==> src/rtl/alu_pkg.sv <==
// Shared encodings for the ALU host sequencer: opcodes, FSM states and byte-list sizing.
package alu_pkg;

   typedef enum logic [1:0] {
      OP_ADD = 2'b00,
      OP_SUB = 2'b01,
      OP_MUL = 2'b10,
      OP_DIV = 2'b11
   } alu_op_e;

   typedef enum logic [2:0] {
      IDLE,
      WAIT_RDY,
      DRIVE,
      WAIT_FIN,
      RESP
   } seq_state_e;

   localparam logic [1:0] BYTES_SHORT = 2'd2;
   localparam logic [1:0] BYTES_DIV   = 2'd3;

   function automatic logic [1:0] num_bytes_of(input logic [1:0] op);
      return (op == OP_DIV) ? BYTES_DIV : BYTES_SHORT;
   endfunction

   // Every byte is held for two beats except B1, so the last beat index is 2N-2.
   function automatic logic [2:0] last_beat_of(input logic [1:0] n);
      return {n, 1'b0} - 3'd2;
   endfunction

endpackage

==> src/rtl/alu_byte_serializer.sv <==
// Walks the latched byte list onto the ALU inbus, one beat per cycle while active.
module alu_byte_serializer
   import alu_pkg::*;
(
   input  logic            clk,
   input  logic            rst,
   input  logic            active,
   input  logic [2:0][7:0] byte_list,
   input  logic [1:0]      num_bytes,
   output logic            start,
   output logic [7:0]      inbus,
   output logic            done
);

   logic [2:0] beat_reg;
   logic [2:0] last_beat;
   logic [1:0] sel;

   assign last_beat = last_beat_of(num_bytes);

   always_ff @(posedge clk or posedge rst) begin
      if (rst) begin
         beat_reg <= '0;
      end else if (active && !done) begin
         beat_reg <= beat_reg + 3'd1;
      end else begin
         beat_reg <= '0;
      end
   end

   // Beat-to-byte map: B0 on beats 0-1, B1 on beat 2, B2 on beats 3-4.
   always_comb begin
      sel = 2'd2;
      case (beat_reg)
         3'd0, 3'd1: sel = 2'd0;
         3'd2:       sel = 2'd1;
         default:    sel = 2'd2;
      endcase
   end

   assign start = active && (beat_reg == 3'd0);
   assign inbus = active ? byte_list[sel] : 8'h00;
   assign done  = active && (beat_reg == last_beat);

endmodule

==> src/rtl/alu_host_sequencer.sv <==
// Host-side sequencer for the serial ALU: accepts a request, drives operand beats,
// waits for final (with timeout) and holds the response until the host takes it.
module alu_host_sequencer
   import alu_pkg::*;
#(
   parameter int TIMEOUT_CYCLES = 255,
   parameter int TMR_W          = 8
) (
   input  logic        clk,
   input  logic        rst,
   input  logic        req_valid,
   output logic        req_ready,
   input  logic [1:0]  req_op,
   input  logic [15:0] req_a,
   input  logic [7:0]  req_b,
   output logic        rsp_valid,
   input  logic        rsp_ready,
   output logic [15:0] rsp_result,
   output logic        rsp_timeout,
   output logic [1:0]  alu_op,
   output logic        alu_start,
   output logic [7:0]  alu_inbus,
   input  logic        alu_ready,
   input  logic        alu_final,
   input  logic [15:0] alu_outbus
);

   localparam logic [TMR_W-1:0] TMR_LAST = TMR_W'(TIMEOUT_CYCLES - 1);

   seq_state_e       state_reg, state_next;
   logic [TMR_W-1:0] timer_reg, timer_next;
   logic [1:0]       op_reg;
   logic [2:0][7:0]  bytes_reg;
   logic [1:0]       nbytes_reg;
   logic [15:0]      result_reg;
   logic             timeout_reg;
   logic             accept, capture, abort;
   logic             ser_start, ser_done;
   logic [7:0]       ser_inbus;
   logic [7:0]       last_byte;

   assign accept = (state_reg == IDLE) && req_valid;

   always_comb begin
      state_next = state_reg;
      timer_next = timer_reg;
      capture    = 1'b0;
      abort      = 1'b0;
      case (state_reg)
         IDLE: begin
            timer_next = '0;
            if (req_valid) state_next = WAIT_RDY;
         end
         WAIT_RDY: begin
            if (alu_ready) begin
               state_next = DRIVE;
               timer_next = '0;
            end else if (timer_reg == TMR_LAST) begin
               abort      = 1'b1;
               state_next = RESP;
            end else begin
               timer_next = timer_reg + 1'b1;
            end
         end
         DRIVE: begin
            if (ser_done) begin
               state_next = WAIT_FIN;
               timer_next = '0;
            end
         end
         WAIT_FIN: begin
            // final is checked first so it wins over a coincident expiry
            if (alu_final) begin
               capture    = 1'b1;
               state_next = RESP;
            end else if (timer_reg == TMR_LAST) begin
               abort      = 1'b1;
               state_next = RESP;
            end else begin
               timer_next = timer_reg + 1'b1;
            end
         end
         RESP: begin
            if (rsp_ready) state_next = IDLE;
         end
         default: state_next = IDLE;
      endcase
   end

   always_ff @(posedge clk or posedge rst) begin
      if (rst) begin
         state_reg   <= IDLE;
         timer_reg   <= '0;
         op_reg      <= '0;
         bytes_reg   <= '0;
         nbytes_reg  <= '0;
         result_reg  <= '0;
         timeout_reg <= 1'b0;
      end else begin
         state_reg <= state_next;
         timer_reg <= timer_next;
         if (accept) begin
            op_reg     <= req_op;
            nbytes_reg <= num_bytes_of(req_op);
            if (req_op == OP_DIV) bytes_reg <= {req_b, req_a[7:0], req_a[15:8]};
            else                  bytes_reg <= {8'h00, req_b, req_a[7:0]};
         end
         if (capture) begin
            result_reg  <= alu_outbus;
            timeout_reg <= 1'b0;
         end else if (abort) begin
            result_reg  <= '0;
            timeout_reg <= 1'b1;
         end
      end
   end

   alu_byte_serializer u_serializer (
      .clk       (clk),
      .rst       (rst),
      .active    (state_reg == DRIVE),
      .byte_list (bytes_reg),
      .num_bytes (nbytes_reg),
      .start     (ser_start),
      .inbus     (ser_inbus),
      .done      (ser_done)
   );

   assign last_byte   = bytes_reg[nbytes_reg - 2'd1];
   assign req_ready   = (state_reg == IDLE) && !rst;
   assign alu_op      = (state_reg == IDLE) ? 2'b00 : op_reg;
   assign alu_start   = ser_start;
   assign alu_inbus   = (state_reg == DRIVE) ? ser_inbus :
                        ((state_reg == WAIT_FIN) || (state_reg == RESP)) ? last_byte : 8'h00;
   assign rsp_valid   = (state_reg == RESP);
   assign rsp_result  = rsp_valid ? result_reg : 16'h0000;
   assign rsp_timeout = rsp_valid && timeout_reg;

endmodule

==> config.mk <==
export PLATFORM = asap7
export DESIGN_NAME = alu_host_sequencer
export DESIGN_NICKNAME = d
export VERILOG_FILES = /design/src/rtl/alu_pkg.sv /design/src/rtl/alu_byte_serializer.sv /design/src/rtl/alu_host_sequencer.sv
export SDC_FILE = /design/constraint.sdc
export NUM_CORES = 1
export LEC_CHECK = 0
export ABC_AREA = 1
export BUFFER_PORTS_ARGS = -buffer_cell BUFx4_ASAP7_75t_R
export CORE_AREA = 1 1 11.7 11.9
export CORNER = BC
export DETAILED_ROUTE_END_ITERATION = 16
export DIE_AREA = 0 0 12.7 12.9
export PLACE_DENSITY = 0.75
export SYNTH_ARGS = -nofsm -noshare
export SYNTH_HDL_FRONTEND = slang
export SYNTH_SLANG_ARGS = --single-unit
==> constraint.sdc <==
# times in ps, capacitances in fF
create_clock -name clk -period 350 [get_ports clk]
set_clock_uncertainty 10 [all_clocks]
set_input_delay 35 -clock clk [delete_from_list [all_inputs] [get_ports clk]]
set_output_delay 35 -clock clk [all_outputs]
set_load 5 [all_outputs]
# [Word-level counts from Yosys, hierarchy flattened]
# Cells that the tools add are included.
[totals] reg_bits=59 in_bits=48 output_inout_bits=30 elab_cells=79
[op_classes] addsub=4 magnitude_cmp=2 n_eq_ne=13 mux=34 n_reduce_logical=16
[op_table] cell="2-to-1 mux 8 bit" count=8
[op_table] cell="2-to-1 mux 16 bit" count=3
[op_table] cell="binary-select mux 8 bit (select 2 bit)" count=2
[op_table] cell="case mux 8 bit (4 select lines)" count=1
[op_table] cell="2-to-1 mux 24 bit" count=1
[op_table] cell="2-to-1 mux 3 bit" count=7
[op_table] cell="case mux 3 bit (5 select lines)" count=1
[op_table] cell="== test 3 x 2 -> 1 bit (second input constant)" count=3
[op_table] cell="adder 8 x 1 -> 8 bit (second input constant)" count=1
[op_table] cell="== test 8 bit (second input constant)" count=1
[op_table] cell="2-to-1 mux 1 bit" count=8
[op_table] cell="== test 3 x 1 -> 1 bit (second input constant)" count=2
[op_table] cell="logical AND 1 bit" count=6
[op_table] cell="logical NOT 3 bit" count=2
[op_table] cell="< comparator 2 x 3 -> 1 bit (second input constant)" count=2
[op_table] cell="inequality test 2 bit (second input constant)" count=3
[op_table] cell="AND reduction 3 bit" count=2
[op_table] cell="case mux 2 bit (2 select lines)" count=1
[op_table] cell="nonzero test 4 bit" count=1
[op_table] cell="adder 3 x 1 -> 3 bit (second input constant)" count=1
[op_table] cell="== test 3 bit" count=1
[op_table] cell="== test 3 bit (second input constant)" count=1
[op_table] cell="subtractor 3 x 2 -> 3 bit (second input constant)" count=1
[op_table] cell="== test 2 bit (second input constant)" count=1
[op_table] cell="8 further kinds" count=9

# [Logic depth before layout (Yosys ltp)]
# Gate-level depths: netlist (run 1).
[logic_depth] ltp_word=6 depth_mapped=9 depth_no_buf=8

# [Cells and area by module]
# Synthesis (run 1) repeated with hierarchy kept, for this count alone.
[hier_totals] hier_cells=457 area_unflattened_um2=57.795
[modules_own_cells] module="alu_host_sequencer" n_inst=1 cells_each=386 area_each_um2=49.762
[modules_own_cells] module="alu_byte_serializer" n_inst=1 cells_each=71 area_each_um2=8.034

# [Worst setup path before layout (run 1)]
# No wires, ideal clock.
[synth_path] kind="input -> output" from="input port rst" to="output port req_ready" arrival_time_ps=207.6 required_ps=305.0 path_slack_ps=97.4 cell_stages=2 path_cell_list="INVx1 AND3x1"
[synth_via] elab_chain_cells=2
[synth_rtl] item="from (decl)" line_no="alu_host_sequencer.sv:10" text="input logic rst,"
[synth_rtl] item="logical NOT 1 bit (no source line)"
[synth_rtl] item="logical AND 1 bit" line_no="alu_host_sequencer.sv:130" text="assign req_ready = (state_reg == IDLE) && !rst;"
[synth_rtl] item="to (decl)" line_no="alu_host_sequencer.sv:12" text="output logic req_ready,"
# Every way passes these cells.

# [Worst setup path in the final report (run 1)]
[layout_path] from="register u_serializer.beat_reg[1]" to="output port alu_inbus[6]"
[layout_via] elab_chain_cells=6 elab_cells_between_ends=8
[layout_rtl] item="from (decl)" line_no="alu_byte_serializer.sv:15" text="logic [2:0] beat_reg;"
[layout_rtl] item="from (signal assigned)" line_no="alu_byte_serializer.sv:25" text="beat_reg <= beat_reg + 3'd1;"
[layout_rtl] item="== test 3 x 1 -> 1 bit or logical NOT 3 bit (tied branches)" line_no="alu_byte_serializer.sv:34" text="case (beat_reg)"
[layout_rtl] item="OR reduction 2 bit" line_no="alu_byte_serializer.sv:34"
[layout_rtl] item="case mux 2 bit (2 select lines) *" line_no="alu_byte_serializer.sv:34"
[layout_rtl] item="binary-select mux 8 bit (select 2 bit) *" line_no="alu_byte_serializer.sv:42" text="assign inbus = active ? byte_list[sel] : 8'h00;"
[layout_rtl] item="2-to-1 mux 8 bit (implied by the code) *" line_no="alu_byte_serializer.sv:42"
[layout_rtl] item="2-to-1 mux 8 bit *" line_no="alu_host_sequencer.sv:133" text="assign alu_inbus = (state_reg == DRIVE) ? ser_inbus :"
[layout_rtl] item="to (decl)" line_no="alu_host_sequencer.sv:22" text="output logic [7:0] alu_inbus,"
# Mark *: on every way between the ends. The rest lies on a longest branch, timed or not. The select of a mux whose other input is x is not followed.

==> summary.txt, run 1 <==
Global routing
  – Vias in the first global route: 4091
  – Largest net degree at the start of global routing: 60
  – Grt ovf: 0
  – First-pass GRT wire length: 1910 um
  – Total track usage: 8.94%

Pwr
  – PwrDens: 19500 nW/um^2
  – Peak VDD IR: 0.00618 V
  – Leak: 0.0353 uW

Critical path
  – CP max stage delay: 43 ps
  – CP Capture Type: output pin
  – Worst setup SP type: flip-flop
  – Worst EP required: 305 ps
  – Slowest stage cell, crit path: INVx1
  – Levels on crit path: 7
  – WS Path Type: reg -> out
  – Bufs and invs on worst path: 3
  – Ordered list of cells on the worst path: BUFx3, NOR2x1, NOR2x1, INVx1, AO21x1, OAI21x1, BUFx4
  – R2R cell count: 6
  – Crit-path leading delay family: buffers and inverters
  – Most frequent CP cell: NOR2x1
  – WP data arrival: 256 ps
  – Crit-path max FO: 17

CTS
  – Clk sinks: approximately 60
  – CTS resizes: 0
  – Clk buf depth: 2
  – TritonCTS Buffers: 9
  – Clk Latency, worst-skew pair: 45 ps
  – CTS tree: built
  – CTS H-tree lvls: 3
  – Clock root buffer: BUFx4
  – Clock slew at reported path FFs: 15 ps

STA
  – Worst-Margin Slew: approximately 130 ps
  – Max-slew violations: 0
  – Tmin final: roughly 300 ps
  – Fmax: 3.32 GHz
  – Worst slew margin: 58.3%
  – RSZ-0062 raised after global routing: false
  – Final worst-path cycle share: 86.1%
  – # setup viols final: 0
  – Hold WS: 5.67 ps
  – Fin Setup TNS: 0 ps
  – Final hold viol count: 0

Routing
  – Post-DR wirelength/cell: 1.67 um
  – TritonRoute pass-1 iters: 4
  – Post-route ant nets: 0
  – # DRC: 0
  – DR vias: 4212
  – DR vias/cell: 6.25
  – Initial detailed-routing violation count: between 70 and 80
  – WL final: 1120 um

Placement
  – Post-DP HPWL: between 800 and 900 um
  – Count of input and output buffers: 77
  – Placed inst area: approximately 67 um^2
  – Placer Congestion: between 0.5 and 0.6

Logic synthesis
  – Post-Syn Instances: 433
  – Post-synthesis cell area: about 56 um^2
  – Synth cell types: 29
  – Seq/Total Area, Yosys: 40.0%
  – Yosys warns: 1
  – Synth async-reset ratio: 100%
  – Syn avg cell area: 0.129 um^2
  – Seq cells post-synth: 59
  – Top FF cell, synth: DFFASRHQNx1

Floorplanning
  – Initial Util: 48.7%
  – Io pins: 78
  – Die Span Y: 12.9 um
  – Die Outline Area: 164 um^2
  – Core region area: 115 um^2
  – Row count: 40
  – Die X: 12.7 um

Layout
  – # nets final: roughly 640
  – Share of layout cells above drive strength 1: 27.8%
  – Post-route cell area: 70.7 um^2
  – Layout area overhead: 26.4%
  – Antenna cells: 0
  – Max reg flops: 24
  – Most frequent cells in the layout: BUFx4, INVx1, DFFASRHQNx1, TIEHIx1, OAI21x1
  – Most common cell after layout, fill and taps aside: BUFx4

Run status
  – Status: finished clean

Hold path
  – Hold path cells: 3
  – Worst hold path class: in -> reg

Flow run
  – Max_cap viols: 0
-- report_power, final --
group	switching, uW	internal, uW	leakage, uW
sequential	110	377	0.00653
clock	90.0	109	0.00129
combinational	396	295	0.0275
-- repair_timing --
| action | in CTS | in global routing |
|---|---|---|
| hold endpoints to repair | 26 | 0 |
| setup buffers | 0 | 0 |
| hold buffers | 26 | 0 |
-- path summary, 6_finish.rpt --
check	start	to	slack, ps
min reg2reg	result_reg[13]	result_reg[13]	28
min in group asynchronous	rst	result_reg[2]	30
max reg2reg	state_reg[2]	result_reg[10]	97
max	u_serializer.beat_reg[1]	alu_inbus[6]	49
min	alu_final	timeout_reg	6
max in group asynchronous	rst	timer_reg[6]	270
-- cells by family (layout without fill, tap and decap cells) --
logic type | after synthesis | count (layout) | synth area share (%)
AO/OA/AOI/OAI | 136 | 136 | 26.6
flip-flops | 59 | 59 | 40.0
XOR/XNOR | 5 | 5 | 1.43
other | 1 | 59 | 0.0782
AND/OR/NAND/NOR | 141 | 141 | 22.8
buffers and inverters | 91 | 194 | 9.15
-- worst reg2reg max path, stage delays in order (launching register included) --
cell         delay (ps)
DFFASRHQNx1          63
NAND2x2              25
NOR2x2               13
NAND2x2              17
INVx4                18
AO21x1               66
OAI21x1              26
-- cell usage after synthesis (2+ instances only) --
cell,count,area share [%]
OAI21x1,53,11
NAND2x2,3,0.78
AND2x2,23,3.6
BUFx6f,3,0.78
AND4x1,2,0.37
OR4x1,3,0.55
INVx1,67,5.2
AND3x1,20,3.1
DFFASRHQNx1,59,40
NOR2x1,52,8.1
INVx2,2,0.21
AOI21x1,5,1.0
XOR2x2,5,1.4
AO21x1,51,8.0
AO22x1,16,3.8
OR2x2,3,0.47
BUFx2,13,1.7
BUFx3,3,0.47
NAND2x1,32,5.0
AOI22x1,9,2.3
-- metal layers --
metal	global-route usage (%)	up-vias	wire length (um)
M1	-	1656	-
M2	19.5	2284	417
M3	18.4	228	576
M4	3.10	44	91
M5	2.73	0	38
M6	0	0	0
M7	0	-	0
-- layout make-up --
| class | count | area (um^2) |
|---|---|---|
| Multi-Input combinational cell | 282 | 28.4 |
| Inverter | 71 | 3.21 |
| Sequential cell | 59 | 22.4 |
| Clock inverter | 1 | 0.0729 |
| Clock buffer | 15 | 1.62 |
| Tap cell | 80 | 2.33 |
| Tie cell | 59 | 2.58 |
| Fill cell | 641 | 44.2 |
| Timing Repair Buffer | 107 | 10.1 |
-- stage by stage --
stage	std cells	setup slack, ps	power, uW	util, %
floorplan	491	97.4	1070	-
detailed placement	632	96.3	1180	58.4
CTS	674	46.8	1380	61.5
finish	674	48.5	1380	61.5
global placement	632	97.7	1170	58.4
global route	674	35.2	1430	61.5
No activity file was read; power rests on OpenSTA's default activity.
==> run 2: changes to the inputs <==
BUFFER_PORTS_ARGS = -buffer_cell BUFx2_ASAP7_75t_R   (was -buffer_cell BUFx4_ASAP7_75t_R)
CORE_AREA = 1 1 14.8 9.5   (was 1 1 11.7 11.9)
DIE_AREA = 0 0 15.8 10.5   (was 0 0 12.7 12.9)
==> run 2 against run 1 <==
  * Total power is 1.6% higher
  * Worst setup slack better by 5.2 ps
  * Sequential cell count stayed put
  * Sequential power hardly changed
  * Clock-buffer cell count is 1 lower
  * Register-to-register slack worse by 2 ps
  * Clock power is 23% higher
  * Wire length is 4.8% higher
  * Via count is 2.9% higher
  * Die area is 1.3% higher
  * Largest cell class unchanged
  * Largest power group unchanged
==> summary.txt, run 2 (synthesis gave the netlist of run 1 again) <==
Critical path
  – Crit-path max FO: 11 (-6)
  – WS Path Type: reg -> out
  – CP Capture Type: output pin
  – Reg-to-Reg End: u_serializer.beat_reg[1]
  – RR Startpoint: state_reg[1]
  – R2R Setup Slk: 95 ps (-2 ps)
  – Worst EP required: 305 ps (about the same)
  – R2R cell count: 5 (-1)
  – Worst setup SP type: flip-flop
  – WP data arrival: 251 ps (-5 ps)

CTS
  – Clk buf depth: 2 (unchanged)
  – Clk sinks: 59 (unchanged)
  – Clock root buffer: BUFx4
  – CTS H-tree lvls: 3 (unchanged)
  – Postcts setup bufs: 0 (unchanged)
  – Clock slew at reported path FFs: 15 ps (about the same)
  – TritonCTS Buffers: 9 (unchanged)
  – CTS tree: built
  – Clk Latency, worst-skew pair: 46 ps (about the same)

Routing
  – TritonRoute pass-1 iters: 2 (-2)
  – M3 routed WL: 535 um (-7.1%)
  – Max Used Layer: M5
  – Initial detailed-routing violation count: 48 (-37%)
  – DR vias/cell: 6.60 (+5.6%)
  – M2 WL: 471 um (+13%)
  – # DRC: 0 (unchanged)
  – WL final: 1180 um (+4.8%)
  – DR vias: 4334 (+2.9%)
  – Post-DR wirelength/cell: 1.79 um (+7.5%)
  – Post-route ant nets: 0 (unchanged)
  – Routed wire length on M4: 130 um (+43%)

Layout
  – # nets final: 638 (+0.16%)
  – Most frequent cells in the layout: BUFx2, INVx1, DFFASRHQNx1, TIEHIx1, OAI21x1
  – Share of layout cells above drive strength 1: 27.9% (+0.12 points)
  – Post-route cell area: 68.4 um^2 (-3.2%)
  – Antenna cells: 0 (unchanged)
  – FILL cells: 631 (-1.6%)
  – Max reg flops: 24 (unchanged)
  – Most common cell after layout, fill and taps aside: BUFx2
  – Layout area overhead: 22.3%

Pwr
  – Total power: 1400 uW (+1.6%)
  – PwrDens: 20500 nW/um^2 (+5.0%)
  – Leak: 0.0332 uW (-5.8%)
  – Peak VDD IR: 0.00467 V (-24%)

Hold path
  – Hold Crit Start: req_b[0]
  – Hold path cells: 3 (unchanged)
  – Hold endpoint: bytes_reg[16]
  – Worst hold path class: in -> reg

Floorplanning
  – Die Span Y: 10.5 um (-19%)
  – Die Outline Area: 166 um^2 (+1.3%)
  – Core region area: 115 um^2 (+0.32%)
  – Row count: 31 (-23%)
  – Initial Util: 48.5% (-0.15 points)
  – Io pins: 78 (unchanged)
  – Die X: 15.8 um (+24%)

STA
  – Worst-Margin Slew: 135 ps (+1.37 ps)
  – Worst slew margin: 57.9% (-0.43 points)
  – Final worst-path cycle share: 84.6% (-1.5 points)
  – Tmin final: 296 ps (-5.20 ps)
  – RSZ-0062 raised after global routing: false
  – Fmax: 3.38 GHz (+1.8%)
  – # setup viols final: 0 (unchanged)
  – Fin Setup TNS: 0 ps (unchanged)
  – Final hold viol count: 0 (unchanged)
  – Max-slew violations: 0 (unchanged)

Placement
  – Placed inst area: 64.3 um^2 (-4.1%)
  – Count of input and output buffers: 77 (unchanged)
  – Placer Congestion: 0.566 (+3.2%)
  – Post-DP HPWL: 878 um (+3.8%)

Global routing
  – Total track usage: 8.96% (+0.017 points)
  – Largest net degree at the start of global routing: 60 (unchanged)
  – Vias in the first global route: 4050 (-1.0%)
  – First-pass GRT wire length: 1920 um (+0.42%)
  – Grt ovf: 0 (unchanged)

Flow run
  – Max_cap viols: 0 (unchanged)

Run status
  – Status: finished clean
run 2: cell types whose count changed in the layout (fill, tap and decap cells not counted), sizes merged:
| cell | before | now |
|---|---|---|
| INV | 72 | 73 |
run 2: worst max-delay path, stage by stage (launching register included):
cell	delay [ps]
DFFASRHQNx1	63
INVx1	19
AND3x1	28
INVx1	35
AO21x1	26
OAI21x1	11
BUFx2	21
run 2: per-layer routing:
metal	vias to the layer above	track usage [%]
M7	-	0
M1	1658	-
M4	48	2.78
M2	2322	21.8
M5	0	2.77
M6	0	0
M3	306	16.6
run 2: how the worst max path moves through the flow:
stage | startpoint | to | slack, ps | depth (start not counted)
after global routing | state_reg[1] | alu_inbus[0] | 45 | 6
after CTS | state_reg[1] | alu_inbus[0] | 54 | 6
after global placement | state_reg[2] | state_reg[2] | 100 | 6
after detailed placement | state_reg[2] | state_reg[2] | 99 | 6
after floorplan | rst | req_ready | 97 | 2
final | state_reg[1] | alu_inbus[0] | 54 | 6
run 2: final cells by class:
| cell class | count | area, um^2 | area share [%] |
|---|---|---|---|
| multi-input combinational | 282 | 28.4 | 41.5 |
| sequential | 59 | 22.4 | 32.7 |
| timing repair buffer | 108 | 7.93 | 11.6 |
| inverter | 71 | 3.21 | 4.69 |
| tie | 59 | 2.58 | 3.77 |
| clock buffer | 14 | 1.97 | 2.88 |
| tap | 62 | 1.81 | 2.64 |
| clock inverter | 2 | 0.146 | 0.213 |
run 2: repair_timing:
action                                 4_1_cts  5_1_grt
endpoints found under the hold margin       26        1
gates resized for setup                      0        0
hold buffers                                26        1
run 2: power by group:
part	total, uW	internal (uW)	switching (uW)
combinational	666	268	398
sequential	489	377	112
clock	244	147	97.5
run 2: stage by stage:
| stage | cells | worst slack [ps] | util [%] | hold slack, ps |
|---|---|---|---|---|
| global route | 657 | 44.8 | 59.3 | 1.70 |
| CTS | 656 | 54.5 | 59.3 | 1.45 |
| finish | 657 | 53.7 | 59.3 | 3.30 |
| global placement | 614 | 100 | 55.8 | 27.7 |
| detailed placement | 614 | 98.5 | 55.8 | 28.0 |
| floorplan | 491 | 97.4 | - | 26.9 |
==> run 3: changes to the inputs <==
ABC_AREA = 0   (was 1)
CORE_AREA = 1 1 14.3 9.2   (was 1 1 14.8 9.5)
DIE_AREA = 0 0 15.3 10.2   (was 0 0 15.8 10.5)
clock period = 300 ps   (was 350 ps; I/O delays follow)
==> run 3 against run 2 <==
  * Critical path depth decreased by 1
  * Via count fell by 2.1%
  * Sequential share of layout area grew 1.1 points
  * Register-to-register slack got worse by 33 ps
  * Combinational power grew 13%
  * Largest cell class unchanged
  * Largest power group unchanged
==> summary.txt, run 3 <==
Global routing
  – Largest net degree at the start of global routing: 60 (unchanged)
  – Total track usage: 9.29% (+0.32 points)
  – Vias in the first global route: 3795 (-6.3%)
  – Grt ovf: 0 (unchanged)
  – First-pass GRT wire length: 1830 um (-4.8%)

Critical path
  – Crit-path max FO: 13 (+2)
  – Bufs and invs on worst path: 2 (-1)
  – Crit-path leading delay family: flip-flops
  – WP data arrival: 240 ps (-11 ps)
  – Worst setup SP type: flip-flop
  – Slowest stage cell, crit path: DFFASRHQNx1
  – Worst EP required: 260 ps (-45 ps)
  – WS Path Type: reg -> out
  – Ordered list of cells on the worst path: INVx1, NAND2x1, OA22x2, OAI21x1, BUFx2
  – CP max stage delay: 69 ps (+6 ps)
  – CP Capture Type: output pin

STA
  – Worst-Margin Slew: 128 ps (-6.69 ps)
  – RSZ-0062 raised after global routing: false
  – Fin Setup TNS: 0 ps (unchanged)
  – Worst slew margin: 60.0% (+2.1 points)
  – Final WS setup: 20.1 ps (-33.6 ps)
  – Fmax: 3.57 GHz
  – Tmin final: 280 ps
  – Final worst-path cycle share: between 90% and 100%
  – Final hold viol count: 0 (unchanged)
  – Max-slew violations: 0 (unchanged)
  – # setup viols final: 0 (unchanged)

Layout
  – Share of layout cells above drive strength 1: 40.0% (+12 points)
  – Final std cells w/o fill: 622 (-5.3%)
  – Most common cell after layout, fill and taps aside: BUFx2
  – # nets final: 606 (-5.0%)
  – Antenna cells: 0 (unchanged)
  – Layout area overhead: 27.8%
  – Post-route cell area: 66.1 um^2 (-3.4%)
  – Most frequent cells in the layout: BUFx2, DFFASRHQNx1, TIEHIx1, AO21x1, INVx1
  – Max reg flops: 24 (unchanged)

Routing
  – Post-DR wirelength/cell: 1.82 um (+1.8%)
  – Initial detailed-routing violation count: 192 (+300%)
  – TritonRoute pass-1 iters: 4 (+2)
  – DR vias: 4242 (-2.1%)
  – DR vias/cell: 6.82 (+3.4%)
  – # DRC: 0 (unchanged)
  – WL final: 1130 um (-3.7%)
  – Post-route ant nets: 0 (unchanged)

Logic synthesis
  – Most frequent cell after synthesis: DFFASRHQNx1
  – Post-synth top cells: DFFASRHQNx1, AO21x1, INVx1, AND3x1, OA21x2
  – Synth top area share: 43.2% (+3.2 points)
  – Synth area leader: DFFASRHQNx1
  – Post-synthesis cell area: 51.7 um^2 (-7.5%)
  – Seq/Total Area, Yosys: 43.2% (+3.2 points)
  – Top FF cell, synth: DFFASRHQNx1
  – Top cells by area, synth: DFFASRHQNx1, AO21x1, AND3x1, OA21x2, NOR2x1
  – Post-Syn Instances: 377 (-13%)
  – Yosys warns: 1 (unchanged)
  – Synth async-reset ratio: 100% (unchanged)
  – Synth cell types: 33 (+14%)
  – Seq cells post-synth: 59 (unchanged)
  – Syn avg cell area: 0.137 um^2 (+6.3%)

Floorplanning
  – Io pins: 78 (unchanged)
  – Core region area: 107 um^2 (-7.0%)
  – Die Outline Area: 156 um^2 (-5.9%)
  – Row count: 30 (-3.2%)
  – Die Span Y: 10.2 um (-2.9%)
  – Initial Util: 48.3% (-0.24 points)
  – Die X: 15.3 um (-3.2%)

Placement
  – Post-DP HPWL: 818 um (-6.9%)
  – Placed cell count: 556 (-9.4%)
  – Count of input and output buffers: 77 (unchanged)
  – Placed inst area: 60.4 um^2 (-6.1%)
  – Placer Congestion: 0.566 (about the same)
  – Place WS: 70.4 ps (-28.2 ps)

Pwr
  – PwrDens: 24100 nW/um^2 (+18%)
  – Total power: 1590 uW (+14%)
  – Peak VDD IR: 0.00786 V (+68%)
  – Leak: 0.0322 uW (-2.9%)

CTS
  – Clk buf depth: 2 (unchanged)
  – Clock slew at reported path FFs: 14 ps (about the same)
  – CTS tree: built
  – Clk sinks: 59 (unchanged)
  – Clk Latency, worst-skew pair: 46 ps (about the same)
  – Postcts setup bufs: 0 (unchanged)
  – CTS resizes: 0 (unchanged)
  – Clock root buffer: BUFx4
  – TritonCTS Buffers: 9 (unchanged)
  – CTS H-tree lvls: 3 (unchanged)

Run status
  – Status: finished clean

Hold path
  – Worst hold path class: in -> reg

Flow run
  – Max_cap viols: 0 (unchanged)
-- run 3: cell types whose count changed in the layout (fill, tap and decap cells not counted), sizes merged, moves of 9 or more --
| cell | previous run | this run |
|---|---|---|
| OR3 | 0 | 9 |
| AND3 | 21 | 39 |
| NOR2 | 53 | 24 |
| NAND2 | 35 | 25 |
| BUF | 122 | 148 |
| OA21 | 1 | 26 |
| AOI22 | 9 | 0 |
| OAI21 | 53 | 11 |
| INV | 73 | 42 |
| AO221 | 0 | 11 |
-- run 3: path summary, 6_finish.rpt --
kind	start	to	slack, ps	cells past startpoint
min	req_a[7]	bytes_reg[7]	3	3
max	nbytes_reg[1]	alu_inbus[7]	20	5
max in group asynchronous	rst	timer_reg[1]	235	3
min in group asynchronous	rst	bytes_reg[8]	16	3
min reg2reg	result_reg[2]	result_reg[2]	40	2
max reg2reg	state_reg[0]	bytes_reg[12]	62	5
-- run 3: tightest hold or removal path, stage by stage --
cell and delay (ps):
BUFx2 11, AO21x1 15, OA21x2 16
-- run 3: metal layers --
metal | routed length, um | vias up | part of all wire, % | GRT usage (%)
M7 | 0 | - | 0 | 0
M2 | 434 | 2243 | 38 | 22.5
M1 | - | 1616 | - | -
M6 | 0 | 0 | 0 | 0
M5 | 38 | 0 | 3.4 | 2.55
M3 | 511 | 333 | 45 | 16.6
M4 | 149 | 50 | 13 | 4.14
-- run 3: power breakdown --
group,switching [uW],total [uW],internal (uW)
clock,103,267,164
sequential,136,573,436
combinational,388,753,365
-- run 3: through the flow --
stage	util (%)	hold slack [ps]
floorplan	-	15.3
finish	61.7	3.39
global route	61.7	1.34
CTS	61.1	0.811
detailed placement	56.3	27.4
global placement	56.3	27.8
-- run 3: cells by family (layout without fill, tap and decap cells) --
group,after synthesis,after routing,synth area share (%)
xor gates and xnor gates,1,1,0.310
AOI/OAI and AO/OA,124,124,26.7
other,1,59,0.0846
buffers and inverters,63,190,6.96
and+or+nand+nor,129,129,22.7
DFF,59,59,43.2
-- run 3: layout make-up --
cell class	instances	area [um^2]
clock buffer	15	1.98
timing repair buffer	133	9.83
inverter	42	1.87
multi-input combinational	254	25.7
sequential	59	22.4
fill	530	41.1
tap	60	1.75
tie	59	2.58
-- run 3: what timing repair did --
item / 4_1_cts / 5_1_grt
endpoints found under the hold margin: 26 / 8
hold buffers: 43 / 8
setup endpoints to repair: 0 / 0
